This run uses the ASAP7 PDK with modified .lib files. The gates' delay, capacitance and power values were changed, so the results differ from those of the original ASAP7. The other PDK files (.lef, .gds, wire RC) are unchanged.

### config.mk
export PLATFORM = asap7
export DESIGN_NAME = divider_seq
export DESIGN_NICKNAME = d
export VERILOG_FILES = /design/src/rtl/divider_seq.sv
export SDC_FILE = /design/constraint.sdc
export NUM_CORES = 1
export LEC_CHECK = 0
export BC_NLDM_LIB_FILES = /design/modified/asap7sc7p5t_AO_RVT_FF_nldm_211120.lib /design/modified/asap7sc7p5t_INVBUF_RVT_FF_nldm_220122.lib /design/modified/asap7sc7p5t_OA_RVT_FF_nldm_211120.lib /design/modified/asap7sc7p5t_SIMPLE_RVT_FF_nldm_211120.lib /design/modified/asap7sc7p5t_SEQ_RVT_FF_nldm_220123.lib
export BUFFER_PORTS_ARGS = -buffer_cell BUFx2_ASAP7_75t_R
export CORE_ASPECT_RATIO = 1.25
export CORE_UTILIZATION = 60
export CORNER = BC
export CTS_BUF_LIST = BUFx16f_ASAP7_75t_R
export CTS_CLUSTER_SIZE = 20
export DETAILED_ROUTE_END_ITERATION = 10
export GPL_ROUTABILITY_DRIVEN = 0
export PLACE_DENSITY = 0.84
export SYNTH_ARGS = -nofsm -noshare
export SYNTH_HDL_FRONTEND = slang
export SYNTH_SLANG_ARGS = --single-unit
### constraint.sdc
# times in ps, capacitances in fF
create_clock -name clk -period 740 [get_ports clk]
set_clock_uncertainty 5 [all_clocks]
set_input_delay 148 -clock clk [delete_from_list [all_inputs] [get_ports clk]]
set_output_delay 148 -clock clk [all_outputs]
set_load 2 [all_outputs]
### src/rtl/divider_seq.sv
// Iterative unsigned restoring divider: one quotient bit per clock, start/busy/done handshake.
// A zero divisor bypasses the iteration and reports Q=all ones, R=A with div_by_zero.
module divider_seq #(
  parameter int unsigned WIDTH = 4
) (
  input  logic             clk,
  input  logic             rst_n,
  input  logic             start,
  input  logic [WIDTH-1:0] A,
  input  logic [WIDTH-1:0] B,
  output logic [WIDTH-1:0] Q,
  output logic [WIDTH-1:0] R,
  output logic             busy,
  output logic             done,
  output logic             div_by_zero
);

  localparam int unsigned CW = $clog2(WIDTH + 1);

  // S_ZERO spends one cycle so a zero divisor reports done two cycles after accept
  typedef enum logic [1:0] {S_IDLE, S_ZERO, S_RUN, S_DONE} state_t;

  state_t           state, state_nxt;
  logic [WIDTH-1:0] quo, rem, div;
  logic [CW-1:0]    count;
  logic [WIDTH:0]   trial;
  logic             fits;
  logic [WIDTH-1:0] quo_step, rem_step;
  logic             busy_nxt, done_nxt;

  // One restoring step on the current partial remainder / quotient
  always_comb begin
    trial    = {rem, quo[WIDTH-1]};
    fits     = (trial >= {1'b0, div});
    quo_step = {quo[WIDTH-2:0], fits};
    rem_step = fits ? (trial[WIDTH-1:0] - div) : trial[WIDTH-1:0];
  end

  // State register
  always_ff @(posedge clk) begin
    if (!rst_n) state <= S_IDLE;
    else        state <= state_nxt;
  end

  // Next-state logic
  always_comb begin
    state_nxt = state;
    case (state)
      S_IDLE: begin
        if (start) state_nxt = (B == '0) ? S_ZERO : S_RUN;
      end
      S_ZERO:  state_nxt = S_DONE;
      S_RUN: begin
        if (count == CW'(1)) state_nxt = S_DONE;
      end
      S_DONE:  state_nxt = S_IDLE;
      default: state_nxt = S_IDLE;
    endcase
  end

  // Output decode, fed into the busy/done registers
  always_comb begin
    busy_nxt = 1'b0;
    done_nxt = 1'b0;
    if (state_nxt == S_RUN)  busy_nxt = 1'b1;
    if (state_nxt == S_DONE) done_nxt = 1'b1;
  end

  // Datapath and registered outputs
  always_ff @(posedge clk) begin
    if (!rst_n) begin
      quo         <= '0;
      rem         <= '0;
      div         <= '0;
      count       <= '0;
      Q           <= '0;
      R           <= '0;
      busy        <= 1'b0;
      done        <= 1'b0;
      div_by_zero <= 1'b0;
    end else begin
      busy <= busy_nxt;
      done <= done_nxt;
      case (state)
        S_IDLE: begin
          if (start) begin
            quo         <= A;
            div         <= B;
            rem         <= '0;
            count       <= CW'(WIDTH);
            div_by_zero <= 1'b0;
          end
        end
        S_ZERO: begin
          Q           <= '1;
          R           <= quo;
          div_by_zero <= 1'b1;
        end
        S_RUN: begin
          quo   <= quo_step;
          rem   <= rem_step;
          count <= count - CW'(1);
          if (count == CW'(1)) begin
            Q <= quo_step;
            R <= rem_step;
          end
        end
        default: ;
      endcase
    end
  end

endmodule
### asap7_excerpts/config.mk
# From asap7/config.mk (excerpt)
# A value set with ?= is a default, which the design's own settings replace.
export DONT_USE_CELLS          = *x1p*_ASAP7* *xp*_ASAP7*
export DONT_USE_CELLS          += SDF* ICG*
export IO_PLACER_H             ?= M4
export IO_PLACER_V             ?= M5
export PLACE_DENSITY ?= 0.60
export MIN_ROUTING_LAYER       ?= M2
export MIN_CLK_ROUTING_LAYER   ?= M4
export MAX_ROUTING_LAYER       ?= M7
### asap7_excerpts/tech.lef
# From asap7/lef/asap7_tech_1x_201209.lef (excerpt)
LAYER M1
  TYPE ROUTING ;
  DIRECTION VERTICAL ;
  PITCH 0.036 ;
  WIDTH 0.018 ;
END M1
LAYER M2
  TYPE ROUTING ;
  DIRECTION HORIZONTAL ;
  WIDTH 0.018 ;
  PITCH 0.045 0.036 ;
END M2
LAYER M3
  TYPE ROUTING ;
  DIRECTION VERTICAL ;
  PITCH 0.036 ;
  WIDTH 0.018 ;
END M3
LAYER M4
  TYPE ROUTING ;
  DIRECTION HORIZONTAL ;
  PITCH 0.048 ;
  WIDTH 0.024 ;
END M4
LAYER M5
  TYPE ROUTING ;
  DIRECTION VERTICAL ;
  PITCH 0.048 ;
  WIDTH 0.024 ;
END M5
LAYER M6
  TYPE ROUTING ;
  DIRECTION HORIZONTAL ;
  PITCH 0.064 ;
  WIDTH 0.032 ;
END M6
LAYER M7
  TYPE ROUTING ;
  DIRECTION VERTICAL ;
  PITCH 0.064 ;
  WIDTH 0.032 ;
  TYPE ROUTING ;
  DIRECTION VERTICAL ;
END M7
# From asap7/lef/asap7sc7p5t_28_R_1x_220121a.lef (excerpt)
SITE asap7sc7p5t
  CLASS CORE ;
  SIZE 0.054 BY 0.270 ;
END asap7sc7p5t
### asap7_excerpts/setRC.tcl
# From asap7/setRC.tcl (excerpt)
# Resistance in kohm and capacitance in fF, per um of wire. Final timing uses extracted values instead.
set_layer_rc -layer M2 -resistance 4.62311E-02 -capacitance 1.84542E-01
set_layer_rc -layer M3 -resistance 3.63251E-02 -capacitance 1.53955E-01
set_layer_rc -layer M4 -resistance 2.03083E-02 -capacitance 1.89434E-01
set_layer_rc -layer M5 -resistance 1.93005E-02 -capacitance 1.71593E-01
set_layer_rc -layer M6 -resistance 1.18619E-02 -capacitance 1.76146E-01
set_layer_rc -layer M7 -resistance 1.25311E-02 -capacitance 1.47030E-01
set_wire_rc -signal -resistance 3.23151E-02 -capacitance 1.73323E-01
set_wire_rc -clock -resistance 5.13971E-02 -capacitance 1.44549E-01
### asap7_excerpts/modified/cells.lib
/* Modified .lib (not the original ASAP7 values) */
/* An excerpt, not the whole library; the values are the modified ones that the flow read. Cells:
   for some kinds of gate, the type with the most instances after synthesis of run 1. It also covers
   part of the worst setup path after synthesis of run 1. Delay tables are given for some arcs of
   that path, cut to the rows and columns near its slews and loads. Of an arc's conditions, only
   those that set its delay on the path are kept. Further tables are examples, with their first few
   index points only. Units and nominal conditions, the same in each file, are given once. Other
   cells, attributes and tables are omitted. */
/* /design/modified/asap7sc7p5t_AO_RVT_FF_nldm_211120.lib (modified) */
library (asap7sc7p5t_AO_RVT_FF_nldm_211120) {
  delay_model : table_lookup;
  capacitive_load_unit (1,ff);
  leakage_power_unit : "1pW";
  time_unit : "1ps";
  voltage_unit : "1V";
  nom_voltage : 0.77;
  lu_table_template (delay_template_7x7_x1) {
    variable_1 : input_net_transition;
    variable_2 : total_output_net_capacitance;
  }
  cell (AO21x1_ASAP7_75t_R) {
    area : 0.08748;
    leakage_power () {
      value : 78.7345;
    }
    pin (Y) {
      direction : output;
      function : "(A1 * A2) + (B)";
      max_capacitance : 46.08;
    }
    pin (A1) {
      direction : input;
      capacitance : 0.595208;
    }
    pin (A2) {
      direction : input;
      capacitance : 0.608806;
    }
    pin (B) {
      direction : input;
      capacitance : 0.609084;
    }
  }
  cell (AO21x2_ASAP7_75t_R) {
    area : 0.10206;
    pin (Y) {
      direction : output;
      function : "(A1 * A2) + (B)";
      max_capacitance : 92.16;
      timing () {
        related_pin : "B";
        timing_sense : positive_unate;
        timing_type : combinational;
        when : "(!A1 * A2)";
        cell_rise (delay_template_7x7_x1) {
          index_1 ("10, 20, 40");
          index_2 ("1.44, 2.88");
          values ( \
            "16.3432, 19.102", \
            "19.4912, 22.2837", \
            "23.7843, 26.6343" \
          );
        }
      }
    }
    pin (A1) {
      direction : input;
      capacitance : 0.59485;
    }
    pin (A2) {
      direction : input;
      capacitance : 0.610136;
    }
    pin (B) {
      direction : input;
      capacitance : 0.610379;
    }
  }
}
/* /design/modified/asap7sc7p5t_INVBUF_RVT_FF_nldm_220122.lib (modified) */
library (asap7sc7p5t_INVBUF_RVT_FF_nldm_211120) {
  lu_table_template (delay_template_7x7_x1) {
    variable_1 : input_net_transition;
    variable_2 : total_output_net_capacitance;
  }
  power_lut_template (power_template_7x7_x1) {
    variable_1 : input_transition_time;
    variable_2 : total_output_net_capacitance;
  }
  cell (BUFx2_ASAP7_75t_R) {
    area : 0.0729;
    leakage_power () {
      value : 60.0152;
    }
    pin (Y) {
      direction : output;
      function : "A";
      max_capacitance : 92.16;
    }
    pin (A) {
      direction : input;
      capacitance : 0.698221;
    }
  }
  cell (BUFx6f_ASAP7_75t_R) {
    area : 0.1458;
    pin (Y) {
      direction : output;
      function : "A";
      max_capacitance : 184.32;
      timing () {
        related_pin : "A";
        timing_sense : positive_unate;
        timing_type : combinational;
        cell_rise (delay_template_7x7_x1) {
          index_1 ("10, 20");
          index_2 ("2.88, 5.76, 11.52, 23.04");
          values ( \
            "14.4134, 16.3232, 19.6137, 25.7078", \
            "17.2782, 19.2101, 22.5149, 28.646" \
          );
        }
      }
    }
    pin (A) {
      direction : input;
      capacitance : 1.61312;
    }
  }
  cell (INVx1_ASAP7_75t_R) {
    area : 0.04374;
    leakage_power () {
      value : 15.3296;
    }
    pin (Y) {
      direction : output;
      function : "!A";
      max_capacitance : 46.08;
      internal_power () {
        related_pin : "A";
        rise_power (power_template_7x7_x1) {
          index_1 ("5, 10, 20");
          index_2 ("0.72, 1.44");
          values ( \
            "0.140503, 0.144705", \
            "0.13528, 0.137809", \
            "0.137104, 0.138092" \
          );
        }
      }
    }
    pin (A) {
      direction : input;
      capacitance : 0.96404;
    }
  }
  cell (INVx4_ASAP7_75t_R) {
    area : 0.08748;
    pin (Y) {
      direction : output;
      function : "!A";
      max_capacitance : 184.32;
      timing () {
        related_pin : "A";
        timing_sense : negative_unate;
        timing_type : combinational;
        cell_rise (delay_template_7x7_x1) {
          index_1 ("40, 80, 160");
          index_2 ("2.88, 5.76");
          values ( \
            "21.2893, 28.8787", \
            "28.5343, 38.8992", \
            "39.3172, 52.854" \
          );
        }
      }
    }
    pin (A) {
      direction : input;
      capacitance : 3.65655;
    }
  }
}
/* /design/modified/asap7sc7p5t_OA_RVT_FF_nldm_211120.lib (modified) */
library (asap7sc7p5t_OA_RVT_FF_nldm_211120) {
  lu_table_template (delay_template_7x7_x1) {
    variable_1 : input_net_transition;
    variable_2 : total_output_net_capacitance;
  }
  power_lut_template (power_template_7x7_x1) {
    variable_1 : input_transition_time;
    variable_2 : total_output_net_capacitance;
  }
  cell (OA21x2_ASAP7_75t_R) {
    area : 0.10206;
    leakage_power () {
      value : 91.1626;
    }
    pin (Y) {
      direction : output;
      function : "(A1 * B) + (A2 * B)";
      max_capacitance : 92.16;
      timing () {
        related_pin : "A2";
        timing_sense : positive_unate;
        timing_type : combinational;
        cell_rise (delay_template_7x7_x1) {
          index_1 ("10, 20, 40");
          index_2 ("1.44, 2.88, 5.76");
          values ( \
            "18.2519, 21.0448, 25.8475", \
            "21.2507, 24.0363, 28.8412", \
            "25.3535, 28.2118, 33.092" \
          );
        }
      }
      timing () {
        related_pin : "B";
        timing_sense : positive_unate;
        timing_type : combinational;
        when : "(A1 * !A2)";
        cell_rise (delay_template_7x7_x1) {
          index_1 ("5, 10, 20");
          index_2 ("1.44, 2.88, 5.76");
          values ( \
            "17.8427, 20.6486, 25.4652", \
            "18.8526, 21.6568, 26.4737", \
            "20.8248, 23.625, 28.4458" \
          );
        }
      }
      internal_power () {
        related_pin : "B";
        when : "(!A1 * A2)";
        rise_power (power_template_7x7_x1) {
          index_1 ("5, 10, 20");
          index_2 ("1.44, 2.88, 5.76");
          values ( \
            "0.269742, 0.282225, 0.296135", \
            "0.262412, 0.274067, 0.288717", \
            "0.256504, 0.264844, 0.269981" \
          );
        }
      }
    }
    pin (A1) {
      direction : input;
      capacitance : 0.686376;
    }
    pin (A2) {
      direction : input;
      capacitance : 0.719824;
    }
    pin (B) {
      direction : input;
      capacitance : 0.706316;
    }
  }
}
/* /design/modified/asap7sc7p5t_SIMPLE_RVT_FF_nldm_211120.lib (modified) */
library (asap7sc7p5t_SIMPLE_RVT_FF_nldm_250407) {
  lu_table_template (delay_template_7x7) {
    variable_1 : input_net_transition;
    variable_2 : total_output_net_capacitance;
  }
  cell (AND3x1_ASAP7_75t_R) {
    area : 0.08748;
    cell_leakage_power : 45.1376;
    leakage_power () {
      value : 45.1376;
    }
    pin (Y) {
      direction : output;
      function : "(A * B * C)";
      max_capacitance : 46.08;
    }
    pin (A) {
      direction : input;
      capacitance : 0.725187;
    }
    pin (B) {
      direction : input;
      capacitance : 0.679816;
    }
    pin (C) {
      direction : input;
      capacitance : 0.716413;
    }
  }
  cell (AND4x2_ASAP7_75t_R) {
    area : 0.11664;
    pin (Y) {
      direction : output;
      function : "(A * B * C * D)";
      max_capacitance : 92.16;
      timing () {
        related_pin : "D";
        timing_sense : positive_unate;
        timing_type : combinational;
        cell_rise (delay_template_7x7) {
          index_1 ("20, 40");
          index_2 ("2.88, 5.76");
          values ( \
            "54.656, 63.9719", \
            "57.6014, 67.0065" \
          );
        }
      }
    }
    pin (A) {
      direction : input;
      capacitance : 0.729101;
    }
    pin (B) {
      direction : input;
      capacitance : 0.681143;
    }
    pin (C) {
      direction : input;
      capacitance : 0.678617;
    }
    pin (D) {
      direction : input;
      capacitance : 0.698299;
    }
  }
  cell (FAx1_ASAP7_75t_R) {
    area : 0.20412;
    cell_leakage_power : 113.435;
    leakage_power () {
      value : 113.435;
    }
    pin (CON) {
      direction : output;
      function : "(!A * !B) + (!A * !CI) + (!B * !CI)";
      max_capacitance : 46.08;
      timing () {
        related_pin : "A";
        timing_sense : negative_unate;
        timing_type : combinational;
        cell_rise (delay_template_7x7) {
          index_1 ("5, 10, 20");
          index_2 ("0.72, 1.44, 2.88");
          values ( \
            "22.6142, 28.6999, 40.7373", \
            "24.7946, 30.9007, 42.974", \
            "28.7833, 34.889, 46.9927" \
          );
        }
      }
    }
    pin (SN) {
      direction : output;
      function : "(A * B * !CI) + (A * !B * CI) + (!A * B * CI) + (!A * !B * !CI)";
      max_capacitance : 46.08;
    }
    pin (A) {
      direction : input;
      capacitance : 2.24761;
    }
    pin (B) {
      direction : input;
      capacitance : 2.46618;
    }
    pin (CI) {
      direction : input;
      capacitance : 1.81642;
    }
  }
  cell (NAND2x1_ASAP7_75t_R) {
    area : 0.08748;
    cell_leakage_power : 48.195;
    leakage_power () {
      value : 48.195;
    }
    pin (Y) {
      direction : output;
      function : "(!A) + (!B)";
      max_capacitance : 46.08;
      timing () {
        related_pin : "A";
        timing_sense : negative_unate;
        timing_type : combinational;
        cell_rise (delay_template_7x7) {
          index_1 ("5, 10");
          index_2 ("0.72, 1.44");
          values ( \
            "11.9426, 15.0261", \
            "14.4667, 17.5686" \
          );
        }
      }
    }
    pin (A) {
      direction : input;
      capacitance : 1.32715;
    }
    pin (B) {
      direction : input;
      capacitance : 1.32908;
    }
  }
  cell (NOR2x1_ASAP7_75t_R) {
    area : 0.08748;
    cell_leakage_power : 40.3682;
    leakage_power () {
      value : 40.3682;
    }
    pin (Y) {
      direction : output;
      function : "(!A * !B)";
      max_capacitance : 46.08;
      timing () {
        related_pin : "A";
        timing_sense : negative_unate;
        timing_type : combinational;
        cell_rise (delay_template_7x7) {
          index_1 ("5, 10, 20");
          index_2 ("0.72, 1.44, 2.88");
          values ( \
            "8.3746, 10.7062, 15.2666", \
            "9.87886, 12.2849, 16.8681", \
            "11.8168, 14.6855, 19.7782" \
          );
        }
      }
    }
    pin (A) {
      direction : input;
      capacitance : 1.32912;
    }
    pin (B) {
      direction : input;
      capacitance : 1.34711;
    }
  }
  cell (OR2x2_ASAP7_75t_R) {
    area : 0.08748;
    cell_leakage_power : 56.6035;
    leakage_power () {
      value : 56.6035;
    }
    pin (Y) {
      direction : output;
      function : "(A) + (B)";
      max_capacitance : 92.16;
      timing () {
        related_pin : "A";
        timing_sense : positive_unate;
        timing_type : combinational;
        cell_rise (delay_template_7x7) {
          index_1 ("5, 10, 20");
          index_2 ("1.44, 2.88, 5.76");
          values ( \
            "18.1403, 21.1315, 26.4047", \
            "20.1224, 23.1059, 28.3888", \
            "23.8581, 26.8415, 32.1104" \
          );
        }
      }
    }
    pin (A) {
      direction : input;
      capacitance : 0.683202;
    }
    pin (B) {
      direction : input;
      capacitance : 0.68073;
    }
  }
  cell (XNOR2x2_ASAP7_75t_R) {
    area : 0.16038;
    cell_leakage_power : 86.4444;
    leakage_power () {
      value : 86.4444;
    }
    pin (Y) {
      direction : output;
      function : "(A * B) + (!A * !B)";
      max_capacitance : 92.16;
      timing () {
        related_pin : "A";
        timing_sense : non_unate;
        timing_type : combinational;
        cell_rise (delay_template_7x7) {
          index_1 ("5, 10, 20");
          index_2 ("1.44, 2.88");
          values ( \
            "28.8221, 31.9738", \
            "30.4281, 33.5873", \
            "33.2389, 36.3941" \
          );
        }
      }
    }
    pin (A) {
      direction : input;
      capacitance : 1.48267;
    }
    pin (B) {
      direction : input;
      capacitance : 1.38965;
    }
  }
}
/* /design/modified/asap7sc7p5t_SEQ_RVT_FF_nldm_220123.lib (modified) */
library (asap7sc7p5t_SEQ_RVT_FF_nldm_220123) {
  lu_table_template (delay_template_7x7) {
    variable_1 : input_net_transition;
    variable_2 : total_output_net_capacitance;
  }
  power_lut_template (passive_power_template_7x1) {
    variable_1 : input_transition_time;
  }
  cell (DFFHQNx1_ASAP7_75t_R) {
    area : 0.2916;
    leakage_power () {
      value : 79.8699;
    }
    pin (QN) {
      direction : output;
      function : "IQN";
      max_capacitance : 46.08;
      timing () {
        related_pin : "CLK";
        timing_sense : non_unate;
        timing_type : rising_edge;
        cell_fall (delay_template_7x7) {
          index_1 ("5, 10");
          index_2 ("5.76, 11.52, 23.04");
          values ( \
            "79.168, 102.369, 145.163", \
            "81.5678, 104.746, 147.565" \
          );
        }
      }
    }
    pin (CLK) {
      direction : input;
      capacitance : 0.51157;
      internal_power () {
        when : "(!D * !QN)";
        fall_power (passive_power_template_7x1) {
          index_1 ("5, 10, 20");
          values ( \
            "0.562052, 0.557515, 0.553478" \
          );
        }
      }
    }
    pin (D) {
      direction : input;
      capacitance : 0.608923;
    }
    ff (IQN,IQNN) {
      clocked_on : "CLK";
      next_state : "!D";
    }
  }
}
# results with the modified .lib
Word level (Yosys, flattened, before mapping)
Index checks and enable logic that the tools add are counted.
{"block": "classes", "n_mux": 19, "n_eq_ne": 8, "n_shift": 0, "magnitude_cmp": 1, "div_mod_pow": 0, "bitwise": 0, "mul": 0, "addsub": 2, "n_reduce_logical": 9}
{"cell": "4-bit case mux with 2 select lines", "n": 4}
{"cell": "4-bit 2-to-1 mux", "n": 5}
{"cell": "2-bit == test, second input constant", "n": 4}
{"cell": "2-bit case mux with 4 select lines", "n": 1}
{"cell": "2-bit AND reduction", "n": 4}
{"cell": "2-bit 2-to-1 mux", "n": 3}
{"cell": "3-bit case mux with 2 select lines", "n": 1}
{"cell": "2-bit nonzero test", "n": 3}
{"cell": "5-bit by 4-bit >= comparator with 1-bit output", "n": 1}
{"cell": "4-bit zero test", "n": 1}
{"cell": "2-bit inequality test, second input constant", "n": 2}
{"cell": "4-bit subtractor", "n": 1}
{"cell": "3-bit by 1-bit == test with 1-bit output, second input constant", "n": 1}
{"cell": "1-bit 2-to-1 mux", "n": 3}
{"cell": "3-bit 2-to-1 mux", "n": 1}
{"cell": "3-bit by 1-bit subtractor with 3-bit output, second input constant", "n": 1}
{"cell": "2-bit by 1-bit == test with 1-bit output, second input constant", "n": 1}
{"cell": "2-bit zero test", "n": 1}
{"cell": "1-bit case mux with 2 select lines", "n": 1}
{"block": "totals", "input_bits": 11, "mem_count": 0, "register_bits": 28, "elab_cells": 49, "output_inout_bits": 11, "latchBits": 0, "ram_bits": 0, "romBits": 0}

Logic depth before layout (Yosys ltp)
Gate-level depths: netlist of run 1.
{"block": "depth", "depth_word": 6, "mapped_depth": 8}

Least setup slack after synthesis of run 1
OpenSTA, ideal clock, no wires.
{"block": "synth_timing", "path_type": "reg-to-reg", "startpoint": "register state[1]", "endpoint": "register Q[0]", "arrival_time_ps": 299.1, "synth_period_minus_slack_ps": 327.9, "path_buffers": 1, "setup_slack_ps": 412.1, "stages_incl_launch_ff": 8, "t_required_ps": 711.2, "setup_time_ps": 23.8, "path_cell_list": "DFFHQNx1 -> INVx4 -> AND2x4 -> AND4x2 -> AO21x2 -> BUFx6f -> OA21x2 -> OA21x2"}
{"block": "synth_between", "elab_chain_cells": 3, "elab_cells_between_ends": 6, "classes_between": "eq/ne: 3; mux: 1; reduce/logical: 2"}
{"element": "from (decl)", "line": "23", "rtl": "state_t state, state_nxt;"}
{"element": "from (signal assigned)", "line": "42", "rtl": "else state <= state_nxt;"}
{"element": "2-bit == test / 2-bit by 1-bit == test with 1-bit output (equally long branches)", "line": "84", "rtl": "case (state)"}
{"element": "2-bit inequality test (no source line) / 2-bit nonzero test (equally long branches)"}
{"element": "2-bit AND reduction (no source line)"}
{"element": "to (signal assigned)", "line": "104", "rtl": "Q <= quo_step;"}
{"element": "to (decl)", "line": "11", "rtl": "output logic [WIDTH-1:0] Q,"}
Parallel ways exist; a longest one is shown, timed or not.
A chain may end at the register's enable or synchronous reset.

Final worst setup path of run 1
{"block": "layout_timing", "startpoint": "register state[1]", "endpoint": "register R[0]"}
{"block": "layout_between", "elab_chain_cells": 3, "elab_cells_between_ends": 6, "classes_between": "eq/ne: 3; mux: 1; reduce/logical: 2"}
{"element": "2-bit == test / 2-bit by 1-bit == test with 1-bit output (equally long branches)", "line": "84"}
{"element": "2-bit inequality test (no source line) / 2-bit nonzero test (equally long branches)"}
{"element": "2-bit AND reduction (no source line)"}
{"element": "to (signal assigned)", "line": "96", "rtl": "R <= quo;"}
{"element": "to (signal assigned)", "line": "105", "rtl": "R <= rem_step;"}
{"element": "to (decl)", "line": "12", "rtl": "output logic [WIDTH-1:0] R,"}
Parallel ways exist; a longest one is shown, timed or not.

The excerpt's cells in the synthesized netlist of run 1
{"lib_cell": "DFFHQNx1", "n": 28, "total_area_um2": 8.165}
{"lib_cell": "INVx1", "n": 27, "total_area_um2": 1.181}
{"lib_cell": "OA21x2", "n": 26, "total_area_um2": 2.654}
{"lib_cell": "NAND2x1", "n": 11, "total_area_um2": 0.962}
{"lib_cell": "AND3x1", "n": 7, "total_area_um2": 0.612}
{"lib_cell": "AO21x1", "n": 7, "total_area_um2": 0.612}
{"lib_cell": "NOR2x1", "n": 6, "total_area_um2": 0.525}
{"lib_cell": "BUFx2", "n": 6, "total_area_um2": 0.437}
{"lib_cell": "OR2x2", "n": 5, "total_area_um2": 0.437}
{"lib_cell": "XNOR2x2", "n": 3, "total_area_um2": 0.481}
{"lib_cell": "FAx1", "n": 1, "total_area_um2": 0.204}
{"lib_cell": "BUFx6f", "n": 1, "total_area_um2": 0.146}
{"lib_cell": "AND4x2", "n": 1, "total_area_um2": 0.117}
{"lib_cell": "AO21x2", "n": 1, "total_area_um2": 0.102}
{"lib_cell": "INVx4", "n": 1, "total_area_um2": 0.087}
{"lib_cell": "other types (16)", "n": 36, "total_area_um2": 4.316}
{"lib_cell": "all cells", "n": 167, "total_area_um2": 21.039}

Slew, load and delay along the worst setup path after synthesis of run 1
OpenSTA, ideal clock, no wires.
{"block": "synth_path_start", "path_type": "reg-to-reg", "launch_clk_at_ps": 0.0}
{"lib_cell": "DFFHQNx1", "arc": "CLK->QN", "edges": "rise->fall", "in_slew_ps": 0.0, "output_load_fF": 7.43, "cell_delay_ps": 83.5, "t_out_ps": 83.5}
{"lib_cell": "INVx4", "arc": "A->Y", "edges": "fall->rise", "in_slew_ps": 72.0, "output_load_fF": 5.13, "cell_delay_ps": 34.8, "t_out_ps": 118.3}
{"lib_cell": "AND2x4", "arc": "A->Y", "edges": "rise->rise", "in_slew_ps": 43.1, "output_load_fF": 7.11, "cell_delay_ps": 40.4, "t_out_ps": 158.7}
{"lib_cell": "AND4x2", "arc": "D->Y", "edges": "rise->rise", "in_slew_ps": 26.4, "output_load_fF": 4.16, "cell_delay_ps": 59.8, "t_out_ps": 218.5}
{"lib_cell": "AO21x2", "arc": "B->Y", "edges": "rise->rise", "in_slew_ps": 36.6, "output_load_fF": 2.33, "cell_delay_ps": 24.8, "t_out_ps": 243.3}
{"lib_cell": "BUFx6f", "arc": "A->Y", "edges": "rise->rise", "in_slew_ps": 15.2, "output_load_fF": 10.32, "cell_delay_ps": 20.4, "t_out_ps": 263.7}
{"lib_cell": "OA21x2", "arc": "A2->Y", "edges": "rise->rise", "in_slew_ps": 15.6, "output_load_fF": 0.71, "cell_delay_ps": 18.5, "t_out_ps": 282.2}
{"lib_cell": "OA21x2", "arc": "B->Y", "edges": "rise->rise", "in_slew_ps": 8.2, "output_load_fF": 0.61, "cell_delay_ps": 16.9, "t_out_ps": 299.1}
{"block": "synth_capture", "arrival_time_ps": 299.1, "t_required_ps": 711.2, "setup_slack_ps": 412.1}

# results with the modified .lib
==> results of run 1 <==
-- final cells by class --
type                       count  area (sq um)
clock inverter                 1       0.05832
fill                         174         9.535
clock buffer                   3        0.9623
multi-input combinational    104         11.02
inverter                      28         1.268
timing repair buffer          21         1.531
tap                           48         1.400
sequential                    28         8.165
-- critical path, cell delays in order (launching register included) --
cell and delay [ps]:
DFFHQNx1 90, INVx4 38, AND2x4 55, AND4x2 67
AO21x2 43, OA21x2 27, OA21x2 17
-- routing by layer --
| metal | wire length (um) | share of wire [%] | vias up | track usage (%) |
|---|---|---|---|---|
| M7 | 0 | 0 | - | 0 |
| M6 | 0 | 0 | 0 | 0 |
| M5 | 18 | 4.8 | 0 | 3.003 |
| M4 | 29 | 7.7 | 17 | 2.193 |
| M3 | 198 | 52 | 82 | 15.84 |
| M2 | 131 | 35 | 794 | 15.98 |
| M1 | - | - | 603 | - |
-- flip-flops by register name, summed over array words and instances, names as in the netlist --
signal       cells
done             1
div              4
state            2
busy             1
count            3
rem              4
div_by_zero      1
R                4
Q                4
quo              4
-- through the flow --
stage / setup WS [ps] / area, sq um / total power [uW]
after floorplan: 412.1 / 21.04 / 89.41
after global placement: 352.8 / 23.39 / 94.14
after detailed placement: 347.2 / 23.39 / 94.72
after CTS: 381.9 / 24.41 / 150.1
after global routing: 372.4 / 24.41 / 153.7
final: 376.5 / 24.41 / 150.1
-- cells by family after synthesis --
kind of cell | count (synthesis) | synth area share [%]
buffers and inverters | 35 | 8.801
and+or+nand+nor | 42 | 18.57
xor gates and xnor gates | 3 | 2.287
adders and majority gates | 1 | 0.9702
DFF | 28 | 38.81
AOI/OAI and AO/OA | 58 | 30.56
-- synth_stat cells (all sizes together) --
cell	count	area, sq um
OR4	2	0.2041
DFFHQN	28	8.165
AND5	1	0.1166
BUF	7	0.5832
NOR2	6	0.5249
OAI21	4	0.4666
AOI22	1	0.1458
FA	1	0.2041
OA211	9	1.050
AOI211	1	0.1750
AO221	3	0.4374
AO32	1	0.1166
OR3	2	0.1750
OR2	5	0.4374
OA21	26	2.654
AO21	8	0.7144
AO22	2	0.2624
NAND2	12	1.108
XNOR2	3	0.4811
AND2	4	0.4082
INV	28	1.268
AO222	1	0.1750
AOI21	2	0.2333
AND3	7	0.6124
AND4	3	0.3208
-- power by group --
group | switching [uW] | internal [uW]
Clock | 22.2 | 34.1
Sequential | 6.03 | 49.5
Combinational | 18.7 | 19.6
-- worst max-delay path by stage --
| stage | from | to | slack, ps | cells past startpoint |
|---|---|---|---|---|
| after global placement | start | count[2]$_SDFFE_PN0P_ | 353 | 6 |
| after floorplan | state[1]$_SDFF_PN0_ | Q[0]$_SDFFE_PN0P_ | 412 | 7 |
| after CTS | state[1]$_SDFF_PN0_ | R[2]$_SDFFE_PN0P_ | 382 | 6 |
| final | state[1]$_SDFF_PN0_ | R[0]$_SDFFE_PN0P_ | 377 | 6 |
| after detailed placement | start | count[2]$_SDFFE_PN0P_ | 347 | 6 |
| after global routing | state[1]$_SDFF_PN0_ | R[2]$_SDFFE_PN0P_ | 372 | 6 |
==> results.yml, run 1 <==
run:
  maxCapViolCount: 0
sta:
  hold_viol: 0
  finalHoldWorstSlack_ps: 72.99
  fin_crit_sh_pct: 49.12
  max_freq_mhz: 2751
  period_needed_ps: 363.5
  rsz0062_at_grt: "no"
  setup_viol: 0
  worst_slew_pin_slew_ps: 156.8
  setup_tns_ps: 0
  slew_viol_final: 0
  slew_headroom_pct: 51.00
floorplan:
  die_w_um: 7.296
  initial_core_util_pct: 61.99
  fp.dieH_um: 8.620
  core-area_sq_um: 33.94
  rows: 24
  die_area_sq_um: 62.89
  io_pins: 22
route:
  drt_iter0_markers: 36
  ant_nets: 0
  drt_drc_violations_left: 0
  drt_wl_total_um: 378
  dr.pass1.iters: 2
  wl_per_cell_um: 1.622
  detail_route.vias_per_cell: 6.421
  vias: 1496
yosys:
  netlist_instances: 167
  seq_area_frac_synth_pct: 38.81
  synth_nets: 179
  avgSynthCellArea_sq_um: 0.1260
  synth_cell_type_count: 31
  ys_ff_latch: 28
  yosysWarningCount: 1
  syn-cell-area_sq_um: 21.04
final_layout:
  fin_util_pct: 71.91
  instances_no_fill: 233
  fin_nets: 198
  antenna_cells: 0
  syn_to_final_growth_pct: 16.01
  drive_gt1_share_pct: 41.62
  layout_common_cells: "DFFHQNx1 (28), INVx1 (27), OA21x2 (26)"
  mostFrequentLayoutCell: "DFFHQNx1"
critical_path:
  reg2reg_to: "R[0]$_SDFFE_PN0P_"
  reg2reg_setup_slack_ps: 377
  cp-start-kind: "flip-flop"
  r2r-start: "state[1]$_SDFF_PN0_"
  worstPathRequired_ps: 757
  reg2reg_depth: 6
  cp.arrival_ps: 381
  worst-path-max-fanout: 19
  critical_path_class: "flip-flop to flip-flop"
  cp-end-kind: "flip-flop"
clock_network:
  numCtsBuffers: 3
  clock_tree.root_cell: "BUFx16f"
  clockBufferDepth: 2
  cts_resized: 0
  clock_sinks: 28
  postCtsSetupRepairBufs: 0
  htree_levels: 1
  clk_pin_slew_worst_paths_ps: 12
  insertion_delay_ps: 34
  hold_buffers: 0
  cts_tree: "done"
worst_hold_path:
  min_from: "Q[3]$_SDFFE_PN0P_"
  hold_end: "Q[3]$_SDFFE_PN0P_"
  min_path_cells: 2
  hold_path.class: "flip-flop to flip-flop"
status:
  outcome: "finished, final reports clean"
global_route:
  grt_usage_pct: 7.649
  grt_max_degree: 25
  globalRouteOverflowTotal: 0
  grt_pass1_wl_um: 624
  grt_pass1_vias: 1498
place:
  dp.cells: 229
  dpl.hpwl_um: 283.1
  port_buffers: 21
power:
  powerDensity_nw_per_um2: 6148
  p_leak_uw: 0.01046
  peakVddDrop_uv: 3292
No activity file was read; power rests on OpenSTA's default activity.
==> inputs of run 2 (changes only) <==
Settings changed: ABC_AREA set to 1, CORE_UTILIZATION 60 to 52, PLACE_DENSITY 0.84 to 0.77.
Clock period 740 ps to 330 ps, I/O delays scaled along.
# results with the modified .lib
==> run 2 against run 1 <==
Compared with the run above: sequential cell count did not move; first-iteration DRC count grew 56%; sequential power rose by 130%; critical path depth rose by 1; synthesized cell count rose by 10%; die area up 17%; power is 150% higher; largest power group is now sequential cells.
==> results.yml, run 2 <==
status:
  outcome: "finished, final reports clean"
place:
  dp.cells: 257
  port_buffers: 21
  dpl.hpwl_um: 292.2
critical_path:
  worstPathRequired_ps: 344
  cp-start-kind: "flip-flop"
  r2r-start: "div[0]$_SDFFE_PN0P_"
  cp-end-kind: "flip-flop"
  crit_start: "div[0]$_SDFFE_PN0P_"
  cp.arrival_ps: 325
  critical_path_class: "flip-flop to flip-flop"
  worst-path-max-fanout: 3
floorplan:
  io_pins: 22
  fp.dieH_um: 9.363
  rows: 26
  die_area_sq_um: 73.87
  core-area_sq_um: 40.94
  initial_core_util_pct: 55.09
  die_w_um: 7.890
final_layout:
  layout_common_cells: "INVx1 (31), DFFHQNx1 (28), BUFx2 (21)"
  drive_gt1_share_pct: 34.93
  antenna_cells: 0
  seqCellArea_sq_um: 8.165
  syn_to_final_growth_pct: 17.65
  multi_input_area_sq_um: 11.84
  fill_cells: 230
  fin_nets: 222
  instances_no_fill: 261
  mostFrequentLayoutCell: "INVx1"
route:
  ant_nets: 0
  wl_per_cell_um: 1.383
  drt_iter0_markers: 56
  vias: 1526
  m3_length_um: 192
  m4_length_um: 32
  detail_route.vias_per_cell: 5.847
  drt_drc_violations_left: 0
  dr.pass1.iters: 2
  wirelength_m2_um: 125
  top_layer_used: "M5"
  drt_wl_total_um: 361
clock_network:
  clk_pin_slew_worst_paths_ps: 11
  htree_levels: 1
  cts_tree: "done"
  clock_tree.root_cell: "BUFx16f"
  postCtsSetupRepairBufs: 0
  insertion_delay_ps: 34
  numCtsBuffers: 3
  clockBufferDepth: 2
  hold_buffers: 0
  clock_sinks: 28
  cts_resized: 0
sta:
  hold_viol: 0
  setup_tns_ps: 0
  fin_crit_sh_pct: 94.44
  setup_viol: 0
  period_needed_ps: 311.7
  rsz0062_at_grt: "no"
  worst_slew_pin_slew_ps: 93.25
  max_freq_mhz: 3209
  slew_headroom_pct: 70.86
  slew_viol_final: 0
power:
  power.share.combinational_pct: 32.8
  powerDensity_nw_per_um2: 13980
  switching_share_pct: 35.43
  p_leak_uw: 0.01070
  intPower_uw: 239.5
  peakVddDrop_uv: 8450
  p_switching_uw: 131.4
  clkPwrFrac_pct: 33.4
  p_seq_share_pct: 33.8
global_route:
  grt_usage_pct: 6.762
  globalRouteOverflowTotal: 0
  grt_pass1_wl_um: 641
  grt_pass1_vias: 1536
  grt_max_degree: 24
yosys:
  async_flop_share_pct: 0
  synth_top_area_share_pct: 36.20
  synth_top_area_cell: "DFFHQNx1"
  yosysWarningCount: 1
  syn-cell-area_sq_um: 22.56
  synth_ff_type: "DFFHQNx1"
  ys_ff_latch: 28
  seq_area_frac_synth_pct: 36.20
  synth_cell_type_count: 28
  synth_nets: 196
  netlist_instances: 184
  avgSynthCellArea_sq_um: 0.1226
  synth_commonest_cells: "INVx1 (30), DFFHQNx1 (28), NOR2x1 (19)"
  yosysMostFrequentCell: "INVx1"
  yosys-top-cells-area: "DFFHQNx1 (36%), OA21x2 (8.1%), NOR2x1 (7.4%)"
worst_hold_path:
  hold_path.class: "input pin to flip-flop"
  min_from: "B[2]"
run:
  maxCapViolCount: 0
[run 2: cell count changes after synthesis, sizes merged, moves of 3 or more]
cell   previous run  this run
NOR2              6        21
INV              28        40
AOI21             2        13
OAI21             4        13
OA21             26        18
AO21              8        14
NAND2            12         6
AND3              7         2
AOI22             1         6
OA211             9         4
OR2               5         0
AND4              3         0
[run 2: power by group through the flow]
stage / clock network, uW / registers [uW] / logic (uW)
floorplan: 0 / 129 / 104
global placement: 0 / 128 / 120
detailed placement: 0 / 128 / 122
CTS: 125 / 125 / 122
global route: 130 / 126 / 128
finish: 124 / 125 / 122
[run 2: worst paths after layout]
path | end | slack, ps | cells past startpoint
worst max register to register | rem[2]$_SDFFE_PN0P_ | 18 | 7
worst min register to register | count[1]$_SDFFE_PN0P_ | 69 | 1
worst max-delay path | rem[2]$_SDFFE_PN0P_ | 18 | 7
worst min-delay path | div[2]$_SDFFE_PN0P_ | 40 | 2
[run 2: metrics by stage]
stage / area [sq um] / worst slack, ps / util (%) / hold slack (ps) / total power [uW]
6_report: 26.54 / 18.34 / 64.81 / 40.09 / 370.9
3_5_place_dp: 25.53 / 15.67 / 62.36 / 68.72 / 249.8
4_1_cts: 26.54 / 19.66 / 64.81 / 40.19 / 372.6
3_3_place_gp: 25.53 / 24.14 / 62.36 / 67.73 / 247.6
5_1_grt: 26.54 / 6.984 / 64.81 / 38.10 / 383.2
2_1_floorplan: 22.56 / 29.28 / - / 62.04 / 232.8
[run 2: cells by family (layout without fill, tap and decap cells)]
group	count (synthesis)	in the layout	synth area share, %
buf+inv	46	71	11.31
simple gates	36	36	15.26
xor+xnor	2	2	1.422
flops	28	28	36.20
compound gates	71	71	34.91
fa+ha+maj	1	1	0.9050
[run 2: worst max-delay path, cell delays in order, from the launching register on]
cell	delay, ps
DFFHQNx1	73
INVx1	48
NAND2x1	32
FAx1	48
XNOR2x2	49
NOR2x1	13
OAI21x1	14
AOI21x1	13
[run 2: area by class of cell]
| cell class | instances | share of cell area [%] |
|---|---|---|
| clock buffer | 3 | 3.626 |
| tap | 52 | 5.714 |
| multi-input combinational | 110 | 44.62 |
| clock inverter | 1 | 0.1648 |
| sequential | 28 | 30.77 |
| timing repair buffer | 27 | 7.747 |
| inverter | 40 | 7.363 |
[run 2: routing by layer]
layer,track usage [%],vias to the layer above
M1,-,644
M2,13.67,810
M3,14.43,61
M4,2.456,11
M5,2.134,0
M6,0,0
M7,0,-
==> inputs of run 3 (changes only) <==
Settings changed: MAX_ROUTING_LAYER set to M5.
# results with the modified .lib
==> run 3 against run 2 <==
Compared with the run above: via count decreased by 0.39%; clock power about the same; register-to-register slack worse by 2 ps; critical path depth unchanged; routed wire length up 0.55%; power fell by 0.63%; sequential cell count unchanged; global-route usage is 2.1 points higher; maximum frequency shrank 0.54%; final cell count is 0.38% lower; final area fell by 0.16%; core utilization fell by 0.11 points; critical path type unchanged.
==> results.yml, run 3 (same netlist as run 2, synthesis figures left out) <==
global_route:
  grt_max_degree: 24
  grt_pass1_vias: 1527
  grt_usage_pct: 8.867
  grt_pass1_wl_um: 648
  globalRouteOverflowTotal: 0
sta:
  setup_viol: 0
  max_freq_mhz: 3191
  period_needed_ps: 313.4
  worst_slew_pin_slew_ps: 94.20
  slew_viol_final: 0
  setup_tns_ps: 0
  slew_headroom_pct: 70.56
  rsz0062_at_grt: "no"
  fin_crit_sh_pct: 94.96
  hold_viol: 0
place:
  dpl.hpwl_um: 291.4
  dp.cells: 257
  port_buffers: 21
critical_path:
  endpoint: "R[2]$_SDFFE_PN0P_"
  worst_path_largest_cell_delay_ps: 73
  crit_slowest_cell: "DFFHQNx1"
  worst-path-max-fanout: 3
  worstPathRequired_ps: 342
  cp.arrival_ps: 325
  r2r-start: "div[0]$_SDFFE_PN0P_"
  reg2reg_to: "R[2]$_SDFFE_PN0P_"
  cp-start-kind: "flip-flop"
  critical_path_class: "flip-flop to flip-flop"
  crit_start: "div[0]$_SDFFE_PN0P_"
  reg2reg_depth: 7
  path_cells: "INVx1 -> NAND2x1 -> FAx1 -> XNOR2x2 -> NOR2x1 -> OAI21x1 -> AOI21x1"
  cp-end-kind: "flip-flop"
  reg2reg_setup_slack_ps: 17
clock_network:
  cts_tree: "done"
  postCtsSetupRepairBufs: 0
  clockBufferDepth: 2
  clk_pin_slew_worst_paths_ps: 10
  hold_buffers: 0
  numCtsBuffers: 3
  insertion_delay_ps: 34
  clock_tree.root_cell: "BUFx16f"
  clock_sinks: 28
  htree_levels: 1
  cts_resized: 0
final_layout:
  seqCellArea_sq_um: 8.165
  syn_to_final_growth_pct: 17.45
  instances_no_fill: 260
  antenna_cells: 0
  fin_nets: 222
  drive_gt1_share_pct: 35.10
  layout_common_cells: "INVx1 (30), DFFHQNx1 (28), BUFx2 (21)"
  multi_input_area_sq_um: 11.84
  mostFrequentLayoutCell: "INVx1"
  fill_cells: 202
floorplan:
  io_pins: 22
  die_w_um: 7.890
  die_area_sq_um: 73.87
  core-area_sq_um: 40.94
  rows: 26
  fp.dieH_um: 9.363
  initial_core_util_pct: 55.09
route:
  detail_route.vias_per_cell: 5.846
  vias: 1520
  ant_nets: 0
  drt_wl_total_um: 363
  dr.pass1.iters: 2
  wl_per_cell_um: 1.396
  drt_drc_violations_left: 0
  drt_iter0_markers: 30
power:
  p_leak_uw: 0.01070
  powerDensity_nw_per_um2: 13910
  peakVddDrop_uv: 7498
run:
  maxCapViolCount: 0
status:
  outcome: "finished, final reports clean"
worst_hold_path:
  hold_path.class: "input pin to flip-flop"
[run 3: worst max-delay path, delay by kind of cell (launching register included)]
family                     cells  cell delay, ps
xor gates and xnor gates       1              49
adders and majority gates      1              48
AOI/OAI and AO/OA              2              26
buffers and inverters          1              51
and+or+nand+nor                2              45
DFF                            1              73
[run 3: cell type report]
| type | instances | area share, % |
|---|---|---|
| Sequential cell | 28 | 30.82 |
| Clock buffer | 3 | 3.632 |
| Tap cell | 52 | 5.724 |
| Inverter | 40 | 7.375 |
| Multi-Input combinational cell | 110 | 44.69 |
| Timing Repair Buffer | 27 | 7.760 |
[run 3: worst min-delay path by stage]
stage / depth (start not counted) / slack [ps] / endpoint / start
floorplan: 2 / 62 / state[1]$_SDFF_PN0_ / rst_n
finish: 2 / 41 / div[2]$_SDFFE_PN0P_ / B[2]
global placement: 1 / 68 / count[1]$_SDFFE_PN0P_ / count[1]$_SDFFE_PN0P_
CTS: 2 / 41 / div[2]$_SDFFE_PN0P_ / B[2]
detailed placement: 1 / 69 / count[1]$_SDFFE_PN0P_ / count[1]$_SDFFE_PN0P_
global route: 2 / 40 / div[2]$_SDFFE_PN0P_ / B[2]
[run 3: layer usage]
layer | share of wire (%) | global-route usage (%) | wire (um)
M3 | 53 | 15.03 | 194
M7 | 0 | - | 0
M2 | 37 | 14.10 | 133
M5 | 2.5 | 2.018 | 9
M4 | 7.2 | 1.579 | 26
M6 | 0 | - | 0
[run 3: metrics by stage]
step / setup WS, ps / hold slack (ps) / instance area [sq um] / utilization, % / power (uW)
finish: 16.65 / 41.22 / 26.49 / 64.71 / 368.6
global route: 6.967 / 39.72 / 26.49 / 64.71 / 379.3
CTS: 18.25 / 40.66 / 26.49 / 64.71 / 369.3
detailed placement: 14.71 / 68.73 / 25.53 / 62.36 / 249.8
global placement: 24.12 / 67.74 / 25.53 / 62.36 / 247.6
floorplan: 29.28 / 62.04 / 22.56 / - / 232.8
[run 3: report_power, final]
group	total [uW]	leakage (uW)	switching (uW)	internal, uW
registers	126	0.00241	12.6	113
logic	122	0.00761	71.4	50.3
clock network	121	0.000675	45.6	75.6
